This design was run with a modified .lib file in place of the original IHP SG13G2 PDK's. Gate delays, capacitances and power were changed (see the excerpt below), so these are not the results of the original IHP SG13G2. The PDK's .lef, .gds and wire RC files are unchanged.

==> config.mk <==
export PLATFORM = ihp-sg13g2
export DESIGN_NAME = fc_requant_pack
export DESIGN_NICKNAME = d
export VERILOG_FILES = /design/src/rtl/fc_requant_pack.sv
export SDC_FILE = /design/constraint.sdc
export NUM_CORES = 2
export LEC_CHECK = 0
export ABC_CLOCK_PERIOD_IN_PS = 3200
export BUFFER_PORTS_ARGS = -buffer_cell sg13g2_buf_2
export CAP_MARGIN = 20
export CORE_MARGIN = 20
export CORE_UTILIZATION = 62
export CTS_BUF_LIST = sg13g2_buf_4 sg13g2_buf_8
export CTS_CLUSTER_DIAMETER = 60
export CTS_CLUSTER_SIZE = 6
export DETAILED_ROUTE_END_ITERATION = 16
export LIB_FILES = /design/modified/sg13g2_stdcell_typ_1p20V_25C.lib
export PLACE_DENSITY_LB_ADDON = 0.08
export SLEW_MARGIN = 20
export SYNTH_ARGS = -nofsm -noshare
export SYNTH_HDL_FRONTEND = slang
export SYNTH_SLANG_ARGS = --single-unit
==> constraint.sdc <==
create_clock -name clk -period 3.2 [get_ports clk]
set_clock_uncertainty 0.15 [all_clocks]
set_input_delay 0.16 -clock clk [delete_from_list [all_inputs] [get_ports clk]]
set_output_delay 0.16 -clock clk [all_outputs]
set_load 0.05 [all_outputs]
==> src/rtl/fc_requant_pack.sv <==
// fc_requant_pack
// Requantizes a serial stream of signed accumulator sums (multiply by an
// unsigned scale, round-half-up right shift, signed saturation) and packs
// LENGTH results into one vector. The vector is handed to the next stage
// with a valid/ready handshake.
//
// Ports:
//   clk, rst            clock (rising edge), asynchronous active-high reset
//   in_valid/in_ready   element handshake
//   in_data             signed accumulator sum
//   scale_mult          unsigned multiplier, captured with each element
//   scale_shift         right shift, captured with each element
//   out_valid/out_ready vector handshake
//   out_data            packed signed vector, element 0 = first accepted
module fc_requant_pack #(
    parameter int BITWIDTH    = 8,
    parameter int LENGTH      = 1,
    parameter int ACC_WIDTH   = 24,
    parameter int MULT_WIDTH  = 16,
    parameter int SHIFT_WIDTH = 6
) (
    input  logic                             clk,
    input  logic                             rst,
    input  logic                             in_valid,
    output logic                             in_ready,
    input  logic [ACC_WIDTH-1:0]             in_data,
    input  logic [MULT_WIDTH-1:0]            scale_mult,
    input  logic [SHIFT_WIDTH-1:0]           scale_shift,
    output logic                             out_valid,
    input  logic                             out_ready,
    output logic [LENGTH-1:0][BITWIDTH-1:0]  out_data
);

    localparam int PW     = ACC_WIDTH + MULT_WIDTH + 1;
    localparam int CNT_W  = $clog2(LENGTH + 1);
    localparam int SLOT_W = (LENGTH > 1) ? $clog2(LENGTH) : 1;

    localparam logic [CNT_W-1:0]  LEN_C     = CNT_W'(LENGTH);
    localparam logic [CNT_W-1:0]  LAST_C    = CNT_W'(LENGTH - 1);
    localparam logic [SLOT_W-1:0] LAST_SLOT = SLOT_W'(LENGTH - 1);
    localparam logic [PW:0]       ONE       = (PW + 1)'(1);

    localparam logic signed [PW:0] SAT_MAX = {{(PW + 2 - BITWIDTH){1'b0}}, {(BITWIDTH - 1){1'b1}}};
    localparam logic signed [PW:0] SAT_MIN = {{(PW + 2 - BITWIDTH){1'b1}}, {(BITWIDTH - 1){1'b0}}};

    typedef enum logic [1:0] {COLLECT, DRAIN, OUT} state_t;

    state_t state, state_next;
    logic [CNT_W-1:0] cnt;
    logic accept;

    logic                   s0_valid;
    logic [ACC_WIDTH-1:0]   s0_data;
    logic [MULT_WIDTH-1:0]  s0_mult;
    logic [SHIFT_WIDTH-1:0] s0_shift;
    logic [SLOT_W-1:0]      s0_slot;

    logic                   s1_valid;
    logic signed [PW-1:0]   s1_prod;
    logic [SHIFT_WIDTH-1:0] s1_shift;
    logic [SLOT_W-1:0]      s1_slot;

    logic signed [PW-1:0]   prod_next;
    logic [PW:0]            round_bias;
    logic signed [PW:0]     biased;
    logic signed [PW:0]     rounded;
    logic [BITWIDTH-1:0]    sat_val;

    assign accept = in_valid && in_ready;

    // Next-state and handshake outputs. Collection stops once a full vector
    // has been accepted; DRAIN then waits until the last element sits in the
    // product stage, i.e. it lands in out_data on the same edge OUT is entered.
    always_comb begin
        state_next = state;
        in_ready   = 1'b0;
        out_valid  = 1'b0;
        case (state)
            COLLECT: begin
                in_ready = !rst && (cnt < LEN_C);
                if (in_valid && in_ready && (cnt == LAST_C)) begin
                    state_next = DRAIN;
                end
            end
            DRAIN: begin
                if (s1_valid && (s1_slot == LAST_SLOT)) begin
                    state_next = OUT;
                end
            end
            OUT: begin
                out_valid = 1'b1;
                if (out_ready) begin
                    state_next = COLLECT;
                end
            end
            default: state_next = COLLECT;
        endcase
    end

    // State register and element counter; the counter only clears when the
    // finished vector is consumed, so slots never overlap with the OUT phase.
    always_ff @(posedge clk or posedge rst) begin
        if (rst) begin
            state <= COLLECT;
            cnt   <= '0;
        end else begin
            state <= state_next;
            if (accept) begin
                cnt <= cnt + 1'b1;
            end else if ((state == OUT) && out_ready) begin
                cnt <= '0;
            end
        end
    end

    // Accepted element, its scale settings and its slot are captured together
    // so later changes of scale_* never affect elements already in flight.
    always_ff @(posedge clk or posedge rst) begin
        if (rst) begin
            s0_valid <= 1'b0;
            s0_data  <= '0;
            s0_mult  <= '0;
            s0_shift <= '0;
            s0_slot  <= '0;
        end else begin
            s0_valid <= accept;
            if (accept) begin
                s0_data  <= in_data;
                s0_mult  <= scale_mult;
                s0_shift <= scale_shift;
                s0_slot  <= cnt[SLOT_W-1:0];
            end
        end
    end

    // Signed x unsigned product: the multiplier is zero-extended so the
    // multiplication stays signed and the full-width result is exact.
    assign prod_next = $signed({{(MULT_WIDTH + 1){s0_data[ACC_WIDTH-1]}}, s0_data})
                     * $signed({{(ACC_WIDTH + 1){1'b0}}, s0_mult});

    // Product stage register.
    always_ff @(posedge clk or posedge rst) begin
        if (rst) begin
            s1_valid <= 1'b0;
            s1_prod  <= '0;
            s1_shift <= '0;
            s1_slot  <= '0;
        end else begin
            s1_valid <= s0_valid;
            if (s0_valid) begin
                s1_prod  <= prod_next;
                s1_shift <= s0_shift;
                s1_slot  <= s0_slot;
            end
        end
    end

    // Round half up by adding half an LSB before the arithmetic shift; one
    // extra bit of headroom keeps the bias addition from overflowing.
    always_comb begin
        round_bias = '0;
        if (s1_shift != '0) begin
            round_bias = ONE << (s1_shift - 1'b1);
        end
        biased  = $signed({s1_prod[PW-1], s1_prod}) + $signed(round_bias);
        rounded = biased >>> s1_shift;
        if (rounded > SAT_MAX) begin
            sat_val = SAT_MAX[BITWIDTH-1:0];
        end else if (rounded < SAT_MIN) begin
            sat_val = SAT_MIN[BITWIDTH-1:0];
        end else begin
            sat_val = rounded[BITWIDTH-1:0];
        end
    end

    // Write-back into the vector; untouched slots keep their old contents
    // and out_valid alone qualifies the vector.
    always_ff @(posedge clk or posedge rst) begin
        if (rst) begin
            out_data <= '0;
        end else if (s1_valid) begin
            out_data[s1_slot] <= sat_val;
        end
    end

endmodule

==> ihp-sg13g2_excerpts/config.mk <==
# Excerpt of ihp-sg13g2/config.mk
# A value set with ?= is a default, which the design's own settings replace.
export DONT_USE_CELLS += \
sg13g2_lgcp_1 \
sg13g2_sighold \
sg13g2_slgcp_1 \
sg13g2_dfrbp_2
export IO_PLACER_V ?= Metal2
export IO_PLACER_H ?= Metal3
export MIN_ROUTING_LAYER    ?= Metal2
export MAX_ROUTING_LAYER    ?= Metal5
==> ihp-sg13g2_excerpts/tech.lef <==
# Excerpt of ihp-sg13g2/lef/sg13g2_tech.lef
LAYER Metal1
  TYPE ROUTING ;
  DIRECTION HORIZONTAL ;
  PITCH 0.42 ;
  WIDTH 0.16 ;
END Metal1
LAYER Metal2
  TYPE ROUTING ;
  DIRECTION VERTICAL ;
  PITCH 0.48 ;
  WIDTH 0.20 ;
END Metal2
LAYER Metal3
  TYPE ROUTING ;
  DIRECTION HORIZONTAL ;
  PITCH 0.42 ;
  WIDTH 0.20 ;
END Metal3
LAYER Metal4
  TYPE ROUTING ;
  DIRECTION VERTICAL ;
  PITCH 0.48 ;
  WIDTH 0.20 ;
END Metal4
LAYER Metal5
  TYPE ROUTING ;
  DIRECTION HORIZONTAL ;
  PITCH 0.42 ;
  WIDTH 0.20 ;
END Metal5
# Excerpt of ihp-sg13g2/lef/sg13g2_stdcell.lef
SITE CoreSite
  CLASS CORE ;
  SIZE 0.48 BY 3.78 ;
END CoreSite
==> ihp-sg13g2_excerpts/setRC.tcl <==
# Excerpt of ihp-sg13g2/setRC.tcl
# kohm/um and pF/um, for estimates until the routed wires are extracted.
set_layer_rc -layer Metal2 -resistance 2.53519E-03 -capacitance 1.69121E-04
set_layer_rc -layer Metal3 -resistance 1.54329E-03 -capacitance 1.82832E-04
set_layer_rc -layer Metal4 -resistance 6.31424E-04 -capacitance 1.66454E-04
set_layer_rc -layer Metal5 -resistance 6.84051E-04 -capacitance 8.57431E-05
set_wire_rc -signal -resistance 2.07259E-03 -capacitance 1.73072E-04
set_wire_rc -clock -resistance 2.48603E-03 -capacitance 1.44812E-04
==> ihp-sg13g2_excerpts/modified/cells.lib <==
/* modified .lib (not the original values) */
/* An excerpt, not the whole library; the values are the modified ones that the flow read. Cells:
   for some kinds of gate, the type with the most instances after synthesis. It also covers part of
   the worst setup path after layout. Some of that path's arcs have their delay table, with only the
   index points near the path's slews and loads. Of an arc's conditions, only those that set its
   delay on the path are kept. Further tables are examples, with their first few index points only.
   Other cells, attributes and tables are omitted. */
/* /design/modified/sg13g2_stdcell_typ_1p20V_25C.lib (modified) */
library (sg13g2_stdcell_typ_1p20V_25C) {
  delay_model : table_lookup;
  capacitive_load_unit (1,pf);
  leakage_power_unit : "1pW";
  time_unit : "1ns";
  voltage_unit : "1V";
  input_threshold_pct_fall : 50;
  input_threshold_pct_rise : 50;
  nom_voltage : 1.2;
  output_threshold_pct_fall : 50;
  output_threshold_pct_rise : 50;
  slew_lower_threshold_pct_fall : 20;
  slew_lower_threshold_pct_rise : 20;
  slew_upper_threshold_pct_fall : 80;
  slew_upper_threshold_pct_rise : 80;
  power_lut_template (POWER_7x7ds1) {
    variable_1 : input_transition_time;
    variable_2 : total_output_net_capacitance;
  }
  lu_table_template (TIMING_DELAY_7x7ds1) {
    variable_1 : input_net_transition;
    variable_2 : total_output_net_capacitance;
  }
  power_lut_template (passive_POWER_7x1ds1) {
    variable_1 : input_transition_time;
  }
  cell (sg13g2_a21oi_1) {
    area : 9.072;
    cell_leakage_power : 87.0025;
    pin (Y) {
      direction : "output";
      function : "!((A1*A2)+B1)";
    }
    pin (A1) {
      direction : "input";
      capacitance : 0.00232072;
    }
    pin (A2) {
      direction : "input";
      capacitance : 0.00234811;
    }
    pin (B1) {
      direction : "input";
      capacitance : 0.00221628;
    }
  }
  cell (sg13g2_a221oi_1) {
    area : 14.5152;
    pin (Y) {
      direction : "output";
      function : "!((A1*A2)+(B1*B2)+C1)";
      timing () {
        related_pin : "B2";
        timing_sense : negative_unate;
        timing_type : combinational;
        when : "(A1 * !A2 * B1 * !C1)";
        cell_fall (TIMING_DELAY_7x7ds1) {
          index_1 ("0.0186, 0.0966");
          index_2 ("0.001, 0.0234, 0.039");
          values ( \
            "0.0359184, 0.104081, 0.150445", \
            "0.0576049, 0.131126, 0.177852" \
          );
        }
      }
    }
    pin (A1) {
      direction : "input";
      capacitance : 0.00228424;
    }
    pin (A2) {
      direction : "input";
      capacitance : 0.0023119;
    }
    pin (B1) {
      direction : "input";
      capacitance : 0.00225189;
    }
    pin (B2) {
      direction : "input";
      capacitance : 0.00232585;
    }
    pin (C1) {
      direction : "input";
      capacitance : 0.00219904;
    }
  }
  cell (sg13g2_and2_1) {
    area : 9.072;
    cell_leakage_power : 122.473;
    pin (X) {
      direction : "output";
      function : "(A*B)";
    }
    pin (A) {
      direction : "input";
      capacitance : 0.00254256;
    }
    pin (B) {
      direction : "input";
      capacitance : 0.00253612;
    }
  }
  cell (sg13g2_and3_1) {
    area : 12.7008;
    pin (X) {
      direction : "output";
      function : "(A*B*C)";
      timing () {
        related_pin : "B";
        timing_sense : positive_unate;
        timing_type : combinational;
        cell_fall (TIMING_DELAY_7x7ds1) {
          index_1 ("0.0186, 0.0966");
          index_2 ("0.001, 0.0234");
          values ( \
            "0.0492433, 0.092475", \
            "0.0768735, 0.120891" \
          );
        }
      }
    }
    pin (A) {
      direction : "input";
      capacitance : 0.00253572;
    }
    pin (B) {
      direction : "input";
      capacitance : 0.00251441;
    }
    pin (C) {
      direction : "input";
      capacitance : 0.00252248;
    }
  }
  cell (sg13g2_buf_1) {
    area : 7.2576;
    cell_leakage_power : 88.2536;
    pin (X) {
      direction : "output";
      function : "A";
    }
    pin (A) {
      direction : "input";
      capacitance : 0.00183335;
    }
  }
  cell (sg13g2_buf_2) {
    area : 9.072;
    pin (X) {
      direction : "output";
      function : "A";
      timing () {
        related_pin : "A";
        timing_sense : positive_unate;
        timing_type : combinational;
        cell_fall (TIMING_DELAY_7x7ds1) {
          index_1 ("0.0186, 0.0966");
          index_2 ("0.001, 0.0468, 0.078");
          values ( \
            "0.0586058, 0.117665, 0.151398", \
            "0.0934356, 0.153743, 0.187557" \
          );
        }
      }
    }
    pin (A) {
      direction : "input";
      capacitance : 0.0021216;
    }
  }
  cell (sg13g2_dfrbpq_1) {
    area : 48.9888;
    cell_leakage_power : 347.151;
    pin (Q) {
      direction : "output";
      function : "IQ";
    }
    pin (CLK) {
      direction : "input";
      capacitance : 0.00235423;
      internal_power () {
        rise_power (passive_POWER_7x1ds1) {
          index_1 ("0.0186, 0.0966, 0.174");
          values ( \
            "0.00905838, 0.00874161, 0.00876326" \
          );
        }
      }
    }
    pin (D) {
      direction : "input";
      capacitance : 0.00120668;
    }
    pin (RESET_B) {
      direction : "input";
      capacitance : 0.00432366;
    }
    ff (IQ,IQN) {
      clear : "RESET_B'";
      clocked_on : "CLK";
      next_state : "D";
    }
  }
  cell (sg13g2_dfrbpq_2) {
    area : 50.8032;
    pin (Q) {
      direction : "output";
      function : "IQ";
      timing () {
        related_pin : "CLK";
        timing_sense : non_unate;
        timing_type : rising_edge;
        cell_rise (TIMING_DELAY_7x7ds1) {
          index_1 ("0.0186, 0.0966");
          index_2 ("0.0468, 0.078");
          values ( \
            "0.198573, 0.234727", \
            "0.229732, 0.265858" \
          );
        }
      }
    }
    pin (CLK) {
      direction : "input";
      capacitance : 0.0023622;
    }
    pin (D) {
      direction : "input";
      capacitance : 0.00120979;
    }
    pin (RESET_B) {
      direction : "input";
      capacitance : 0.00436111;
    }
    ff (IQ,IQN) {
      clear : "RESET_B'";
      clocked_on : "CLK";
      next_state : "D";
    }
  }
  cell (sg13g2_inv_1) {
    area : 5.4432;
    cell_leakage_power : 63.0032;
    pin (Y) {
      direction : "output";
      function : "!(A)";
      timing () {
        related_pin : "A";
        timing_sense : negative_unate;
        timing_type : combinational;
        cell_rise (TIMING_DELAY_7x7ds1) {
          index_1 ("0.0186, 0.0966");
          index_2 ("0.001, 0.0234, 0.039");
          values ( \
            "0.0127501, 0.0526361, 0.0794449", \
            "0.0246967, 0.078975, 0.106852" \
          );
        }
      }
    }
    pin (A) {
      direction : "input";
      capacitance : 0.00263805;
    }
  }
  cell (sg13g2_mux2_1) {
    area : 18.144;
    cell_leakage_power : 167.511;
    pin (X) {
      direction : "output";
      function : "(!S*A0)+(S*A1)";
      timing () {
        related_pin : "A0";
        timing_sense : positive_unate;
        timing_type : combinational;
        cell_rise (TIMING_DELAY_7x7ds1) {
          index_1 ("0.0186, 0.0966");
          index_2 ("0.001, 0.0234, 0.039");
          values ( \
            "0.0723191, 0.136964, 0.177597", \
            "0.104828, 0.169777, 0.210499" \
          );
        }
      }
    }
    pin (A0) {
      direction : "input";
      capacitance : 0.00208541;
    }
    pin (A1) {
      direction : "input";
      capacitance : 0.00216346;
    }
    pin (S) {
      direction : "input";
      capacitance : 0.00378773;
    }
  }
  cell (sg13g2_nand2_1) {
    area : 7.2576;
    cell_leakage_power : 59.3093;
    pin (Y) {
      direction : "output";
      function : "!(A*B)";
      internal_power () {
        related_pin : "B";
        rise_power (POWER_7x7ds1) {
          index_1 ("0.0186, 0.0966, 0.174");
          index_2 ("0.001, 0.0234");
          values ( \
            "0.00145779, 0.00156805", \
            "0.00134379, 0.00146632", \
            "0.00143073, 0.00142023" \
          );
        }
      }
    }
    pin (A) {
      direction : "input";
      capacitance : 0.0031168;
    }
    pin (B) {
      direction : "input";
      capacitance : 0.00321637;
    }
  }
  cell (sg13g2_nand4_1) {
    area : 10.8864;
    pin (Y) {
      direction : "output";
      function : "!(A*B*C*D)";
      timing () {
        related_pin : "C";
        timing_sense : negative_unate;
        timing_type : combinational;
        cell_fall (TIMING_DELAY_7x7ds1) {
          index_1 ("0.0186, 0.0966, 0.174");
          index_2 ("0.001, 0.0234, 0.039");
          values ( \
            "0.0451381, 0.146555, 0.216384", \
            "0.0597588, 0.163648, 0.233715", \
            "0.0699749, 0.178507, 0.248969" \
          );
        }
      }
    }
    pin (A) {
      direction : "input";
      capacitance : 0.00310071;
    }
    pin (B) {
      direction : "input";
      capacitance : 0.00325117;
    }
    pin (C) {
      direction : "input";
      capacitance : 0.0032714;
    }
    pin (D) {
      direction : "input";
      capacitance : 0.00323929;
    }
  }
  cell (sg13g2_nor2_1) {
    area : 7.2576;
    cell_leakage_power : 89.5574;
    pin (Y) {
      direction : "output";
      function : "!(A+B)";
    }
    pin (A) {
      direction : "input";
      capacitance : 0.00273661;
    }
    pin (B) {
      direction : "input";
      capacitance : 0.00262715;
    }
  }
  cell (sg13g2_nor4_1) {
    area : 10.8864;
    pin (Y) {
      direction : "output";
      function : "!(A+B+C+D)";
      timing () {
        related_pin : "D";
        timing_sense : negative_unate;
        timing_type : combinational;
        cell_rise (TIMING_DELAY_7x7ds1) {
          index_1 ("0.0966, 0.174");
          index_2 ("0.001, 0.0234, 0.039");
          values ( \
            "0.0651035, 0.248989, 0.374289", \
            "0.0780212, 0.267418, 0.392612" \
          );
        }
      }
    }
    pin (A) {
      direction : "input";
      capacitance : 0.00268807;
    }
    pin (B) {
      direction : "input";
      capacitance : 0.0027027;
    }
    pin (C) {
      direction : "input";
      capacitance : 0.0026751;
    }
    pin (D) {
      direction : "input";
      capacitance : 0.00254933;
    }
  }
  cell (sg13g2_o21ai_1) {
    area : 9.072;
    cell_leakage_power : 111.443;
    pin (Y) {
      direction : "output";
      function : "!((A1+A2)*B1)";
      timing () {
        related_pin : "B1";
        timing_sense : negative_unate;
        timing_type : combinational;
        when : "(!A1 * A2)";
        cell_rise (TIMING_DELAY_7x7ds1) {
          index_1 ("0.0186, 0.0966");
          index_2 ("0.001, 0.0234");
          values ( \
            "0.0259492, 0.102824", \
            "0.0494921, 0.145783" \
          );
        }
      }
    }
    pin (A1) {
      direction : "input";
      capacitance : 0.00273096;
    }
    pin (A2) {
      direction : "input";
      capacitance : 0.00270589;
    }
    pin (B1) {
      direction : "input";
      capacitance : 0.0025998;
    }
  }
  cell (sg13g2_or2_1) {
    area : 9.072;
    cell_leakage_power : 81.5754;
    pin (X) {
      direction : "output";
      function : "(A+B)";
    }
    pin (A) {
      direction : "input";
      capacitance : 0.00229594;
    }
    pin (B) {
      direction : "input";
      capacitance : 0.00213632;
    }
  }
  cell (sg13g2_or2_2) {
    area : 10.8864;
    pin (X) {
      direction : "output";
      function : "(A+B)";
      timing () {
        related_pin : "A";
        timing_sense : positive_unate;
        timing_type : combinational;
        cell_fall (TIMING_DELAY_7x7ds1) {
          index_1 ("0.0186, 0.0966");
          index_2 ("0.001, 0.0468, 0.078");
          values ( \
            "0.0843983, 0.139313, 0.165626", \
            "0.105857, 0.161137, 0.187687" \
          );
        }
      }
    }
    pin (A) {
      direction : "input";
      capacitance : 0.00228416;
    }
    pin (B) {
      direction : "input";
      capacitance : 0.00212378;
    }
  }
  cell (sg13g2_xnor2_1) {
    area : 14.5152;
    cell_leakage_power : 216.191;
    pin (Y) {
      direction : "output";
      function : "!(A^B)";
      timing () {
        related_pin : "A";
        timing_sense : non_unate;
        timing_type : combinational;
        cell_rise (TIMING_DELAY_7x7ds1) {
          index_1 ("0.0186, 0.0966");
          index_2 ("0.001, 0.0234, 0.039");
          values ( \
            "0.0462367, 0.158453, 0.234895", \
            "0.0696471, 0.185796, 0.262547" \
          );
        }
      }
      internal_power () {
        related_pin : "B";
        rise_power (POWER_7x7ds1) {
          index_1 ("0.0186, 0.0966");
          index_2 ("0.001, 0.0234, 0.039");
          values ( \
            "0.010182, 0.0101396, 0.00990865", \
            "0.00975036, 0.00995215, 0.00990312" \
          );
        }
      }
    }
    pin (A) {
      direction : "input";
      capacitance : 0.00477852;
    }
    pin (B) {
      direction : "input";
      capacitance : 0.00432506;
    }
  }
}
The following results are with the modified .lib, not the original.
[Use of the excerpt's cells after synthesis]
Instances and area
  nand2_1: count 768, area of all instances 5573.8 µm²
  xnor2_1: count 609, area of all instances 8839.8 µm²
  o21ai_1: count 573, area of all instances 5198.3 µm²
  buf_1: count 425, area of all instances 3084.5 µm²
  nor2_1: count 398, area of all instances 2888.5 µm²
  a21oi_1: count 365, area of all instances 3311.3 µm²
  inv_1: count 162, area of all instances 881.8 µm²
  buf_2: count 139, area of all instances 1261.0 µm²
  and2_1: count 127, area of all instances 1152.1 µm²
  or2_1: count 112, area of all instances 1016.1 µm²
  dfrbpq_1: count 108, area of all instances 5290.8 µm²
  mux2_1: count 104, area of all instances 1887.0 µm²
  nand4_1: count 101, area of all instances 1099.5 µm²
  a221oi_1: count 59, area of all instances 856.4 µm²
  nor4_1: count 54, area of all instances 587.9 µm²
  and3_1: count 29, area of all instances 368.3 µm²
  or2_2: count 1, area of all instances 10.9 µm²
  types not in the excerpt (21): count 1116, area of all instances 14751.3 µm²
  all cells: count 5250, area of all instances 58059.3 µm²

[Slew, load and delay along the final worst setup path]
With extracted wires. A load is pins plus wire; the timer also models wire resistance, so a delay can differ from the table's value at that load.
Start of the path
  path kind: register -> register
  clock arrival at the launching flip-flop: 0.2394 ns
Arc by arc
  dfrbpq_2: timing arc CLK -> Q, edge in and out rise -> rise, wire delay to the input 0.0000 ns, slew at the input 0.0305 ns, output load 0.0560 pF, cell delay 0.2129 ns, output arrival 0.4523 ns
  buf_8: timing arc A -> X, edge in and out rise -> rise, wire delay to the input 0.0014 ns, slew at the input 0.0998 ns, output load 0.0209 pF, cell delay 0.0985 ns, output arrival 0.5521 ns
  buf_1: timing arc A -> X, edge in and out rise -> rise, wire delay to the input 0.0000 ns, slew at the input 0.0262 ns, output load 0.0046 pF, cell delay 0.0608 ns, output arrival 0.6130 ns
  nand4_1: timing arc C -> Y, edge in and out rise -> fall, wire delay to the input 0.0000 ns, slew at the input 0.0271 ns, output load 0.0047 pF, cell delay 0.0636 ns, output arrival 0.6766 ns
  o21ai_1: timing arc B1 -> Y, edge in and out fall -> rise, wire delay to the input 0.0000 ns, slew at the input 0.0523 ns, output load 0.0091 pF, cell delay 0.0670 ns, output arrival 0.7436 ns
  buf_1: timing arc A -> X, edge in and out rise -> rise, wire delay to the input 0.0001 ns, slew at the input 0.1219 ns, output load 0.0158 pF, cell delay 0.1283 ns, output arrival 0.8720 ns
  nor2_2: timing arc B -> Y, edge in and out rise -> fall, wire delay to the input 0.0000 ns, slew at the input 0.0708 ns, output load 0.0086 pF, cell delay 0.0316 ns, output arrival 0.9037 ns
  o21ai_1: timing arc A2 -> Y, edge in and out fall -> rise, wire delay to the input 0.0001 ns, slew at the input 0.0202 ns, output load 0.0058 pF, cell delay 0.0922 ns, output arrival 0.9960 ns
  buf_2: timing arc A -> X, edge in and out rise -> rise, wire delay to the input 0.0001 ns, slew at the input 0.0940 ns, output load 0.0151 pF, cell delay 0.1095 ns, output arrival 1.1056 ns
  o21ai_1: timing arc B1 -> Y, edge in and out rise -> fall, wire delay to the input 0.0003 ns, slew at the input 0.0417 ns, output load 0.0105 pF, cell delay 0.0784 ns, output arrival 1.1843 ns
  and3_1: timing arc B -> X, edge in and out fall -> fall, wire delay to the input 0.0001 ns, slew at the input 0.0781 ns, output load 0.0054 pF, cell delay 0.0790 ns, output arrival 1.2634 ns
  or2_1: timing arc A -> X, edge in and out fall -> fall, wire delay to the input 0.0000 ns, slew at the input 0.0218 ns, output load 0.0053 pF, cell delay 0.0744 ns, output arrival 1.3378 ns
  (+8 left out)
  nor4_1: timing arc D -> Y, edge in and out fall -> rise, wire delay to the input 0.0003 ns, slew at the input 0.1244 ns, output load 0.0036 pF, cell delay 0.0912 ns, output arrival 2.2017 ns
  a221oi_1: timing arc B2 -> Y, edge in and out rise -> fall, wire delay to the input 0.0000 ns, slew at the input 0.0897 ns, output load 0.0024 pF, cell delay 0.0603 ns, output arrival 2.2621 ns
  buf_2: timing arc A -> X, edge in and out fall -> fall, wire delay to the input 0.0000 ns, slew at the input 0.0447 ns, output load 0.0137 pF, cell delay 0.0866 ns, output arrival 2.3487 ns
  a221oi_1: timing arc A1 -> Y, edge in and out fall -> rise, wire delay to the input 0.0003 ns, slew at the input 0.0323 ns, output load 0.0118 pF, cell delay 0.1500 ns, output arrival 2.4990 ns
  o21ai_1: timing arc A1 -> Y, edge in and out rise -> fall, wire delay to the input 0.0002 ns, slew at the input 0.1488 ns, output load 0.0113 pF, cell delay 0.1347 ns, output arrival 2.6339 ns
  a221oi_1: timing arc B2 -> Y, edge in and out fall -> rise, wire delay to the input 0.0002 ns, slew at the input 0.0931 ns, output load 0.0074 pF, cell delay 0.1389 ns, output arrival 2.7730 ns
  o21ai_1: timing arc A1 -> Y, edge in and out rise -> fall, wire delay to the input 0.0001 ns, slew at the input 0.1148 ns, output load 0.0113 pF, cell delay 0.1246 ns, output arrival 2.8977 ns
  or2_2: timing arc A -> X, edge in and out fall -> fall, wire delay to the input 0.0001 ns, slew at the input 0.0887 ns, output load 0.0076 pF, cell delay 0.1117 ns, output arrival 3.0095 ns
  buf_2: timing arc A -> X, edge in and out fall -> fall, wire delay to the input 0.0000 ns, slew at the input 0.0282 ns, output load 0.0044 pF, cell delay 0.0673 ns, output arrival 3.0768 ns
  o21ai_1: timing arc B1 -> Y, edge in and out fall -> rise, wire delay to the input 0.0001 ns, slew at the input 0.0199 ns, output load 0.0032 pF, cell delay 0.0339 ns, output arrival 3.1108 ns
  a21oi_1: timing arc A1 -> Y, edge in and out rise -> fall, wire delay to the input 0.0000 ns, slew at the input 0.0778 ns, output load 0.0028 pF, cell delay 0.0502 ns, output arrival 3.1610 ns
  or2_1: timing arc B -> X, edge in and out fall -> fall, wire delay to the input 0.0000 ns, slew at the input 0.0336 ns, output load 0.0018 pF, cell delay 0.0662 ns, output arrival 3.2272 ns
End of the path
  data arrival time: 3.2272 ns
  required time: 3.1969 ns
  setup slack: -0.0303 ns

The following results are with the modified .lib, not the original.
==> impl_metrics.tcl <==
set metrics [dict create \
    rsz0062_at_grt "true" \
    grt-ovfl-total 0 \
    cp.arrival_ns 3.23 \
    synth_seq_cells 108 \
    violations "fanout limit, setup timing" \
    dp_hpwl_um 113000 \
    initialDrtViolationCount 2278 \
    num_tap_cells 0 \
    cp_slowest_cell "dfrbpq_2" \
    cp_data_required_time_ns 3.20 \
    std_cell_rows 80 \
    fmax_mhz 310 \
    gp_congestion 0.524 \
    vias_per_cell 6.17 \
    setup_viol 4 \
    antenna_found_initial 0 \
    drc 0 \
    synth_top_area_frac 0.152 \
    hp-start "s0_slot" \
    routedWlPerCell_um 22.4 \
    crit_type "register to register" \
    hold_depth 1 \
    clockRootBuffer "buf_8" \
    wl_um 135000 \
    min_period_over_period 1.01 \
    fillCellCount 5222 \
    ant_nets 0 \
    synth_warnings 1 \
    area_growth_pct 8.90 \
    io_pins 60 \
    die-area_um2 120000 \
    finalCriticalPeriod_ns 3.23 \
    grt_pass1_vias 34300 \
    synthMostInstantiatedCell "nand2_1" \
    multi_input_area_um2 44600 \
    core_area_um2 92500 \
    dp.cells 5835 \
    cp-end-kind "register" \
    synth.top_cells.by_count "nand2_1, xnor2_1, o21ai_1" \
    nets 6070 \
    tightest_slew_ns 0.385 \
    synth.distinct_cells 38 \
    cts_tree "done" \
    die_y_um 346 \
    cp_common_cell "o21ai_1" \
    firstDrtPassIters 5 \
    holdWs_ns 0.0662 \
    antenna_cells 0 \
    grt_max_degree 17 \
    synthTopCellsByArea "xnor2_1, nand2_1, dfrbpq_1, o21ai_1, a21oi_1" \
    synth_nets 5300 \
    synthCells 5250 \
    path_max_fanout 8 \
    numCtsBuffers 17 \
    die_x_um 346 \
    yosysTopAreaCell "xnor2_1" \
    worstSetupStartpointType "register" \
    critPathLaunch "s0_data[4]" \
    hold_path_class "register to register" \
    start_util 0.628 \
    crit_path_max_incr_delay_ns 0.21 \
    slew_violations 0 \
    register_area_um2 5340 \
    grt_pass1_wl_um 211000 \
    final_layout_size_suffix_gt1_frac 0.0636 \
    maxSlewHeadroom 0.846 \
    cts_max_level 4 \
    avgSynthCellArea_um2 11.1 \
    numPortBuffers 59 \
    clk_pin_slew_ns 0.03 \
    seq_area_frac_synth 0.0911 \
    grt_use_total 0.142 \
    status "complete, but fails checks" \
    syn_area_um2 58100 \
    stdcell_count 6022 \
    maxCapViolations 0 \
    worstReg2RegStart "s0_data[4]" \
    drv_fanout 1 \
    rrSetupSlack_ns -0.03 \
    cts.sinks 108 \
    clk_latency_ns 0.25 \
    vias 37100 \
    r2r_cells 31 \
    worst_slack_ns -0.0303 \
    hold_violations 0 \
    clock_path_buffers 2 \
    yosys_most_used_dff "dfrbpq_1" \
]
[state kept, by name (all words and copies together) (netlist names)]
| signal | count |
|---|---|
| s0_slot | 1 |
| out_data | 8 |
| s1_prod | 41 |
| s1_slot | 1 |
| s1_shift | 6 |
| s0_data | 24 |
| state | 2 |
| s1_valid | 1 |
| s0_mult | 16 |
| s0_shift | 6 |
| cnt | 1 |
| s0_valid | 1 |
[layer usage]
layer,vias up,global-route usage,wire (µm)
Metal3,1429,0.225,58600
Metal5,-,0,123
Metal4,27,0.00635,10400
Metal2,16600,0.347,65900
Metal1,19000,-,-
[layout make-up]
type | instances | area share
Timing Repair Buffer | 1454 | 0.189
Clock inverter | 4 | 0.000344
Inverter | 162 | 0.0140
Sequential cell | 108 | 0.0844
Multi-Input combinational cell | 4277 | 0.706
Clock buffer | 17 | 0.00634
[cells by family after synthesis]
logic type,Yosys count,share of synthesized area
and+or+nand+nor,2118,0.309
muxes,125,0.0463
DFF,108,0.0911
AOI/OAI and AO/OA,1232,0.208
buffers and inverters,865,0.145
xor gates and xnor gates,802,0.201
[worst max-delay path, delay by kind of cell, from the launching register on]
| family | cells | cell delay, ns |
|---|---|---|
| buffers and inverters | 8 | 0.78 |
| flip-flops | 1 | 0.21 |
| XOR/XNOR | 1 | 0.11 |
| AND/OR/NAND/NOR | 9 | 0.59 |
| AO/OA/AOI/OAI | 13 | 1.28 |
[per-stage QoR]
step	setup slack (ns)	setup TNS, ns	utilization	cell area, µm²
3_5_place_dp	-0.155	-0.642	0.652	60200
2_1_floorplan	0.233	0	-	58100
6_report	-0.0303	-0.0958	0.684	63200
5_1_grt	-0.310	-2.88	0.684	63200
3_3_place_gp	-0.112	-0.297	0.651	60200
4_1_cts	0.00325	0	0.668	61800
[cell usage in the layout, fill, tap and decap left out, drive strengths merged, types with 59 or more instances in the layout]
cell type	count
inv	166
nor3	112
a21o	94
and2	128
nand4	101
nand2b	111
a22oi	137
xor2	193
xnor2	609
nor2	399
buf	1422
nand2	772
a21oi	369
nor2b	76
or2	113
a221oi	59
o21ai	573
dfrbpq	108
nand3	134
nor4	59
mux2	104
[repair_timing]
item / CTS / global route
gates cloned: 0 / 0
resized for setup: 45 / 145
setup endpoints to repair: 8 / 26
endpoints found under the hold margin: 50 / 0
hold buffers: 49 / 0
setup buffers: 22 / 97
pin swaps: 27 / 146
[path summary, 6_finish.rpt]
check / endpoint
setup / recovery: s1_prod[39]
hold / removal: s0_slot
setup reg to reg: s1_prod[39]
hold reg to reg: s0_slot
max in group asynchronous: s0_data[4]
min in group asynchronous: s1_prod[25]
Power is not shown: default switching activity piles up to over one toggle a cycle in this logic, so the estimate is an artifact.
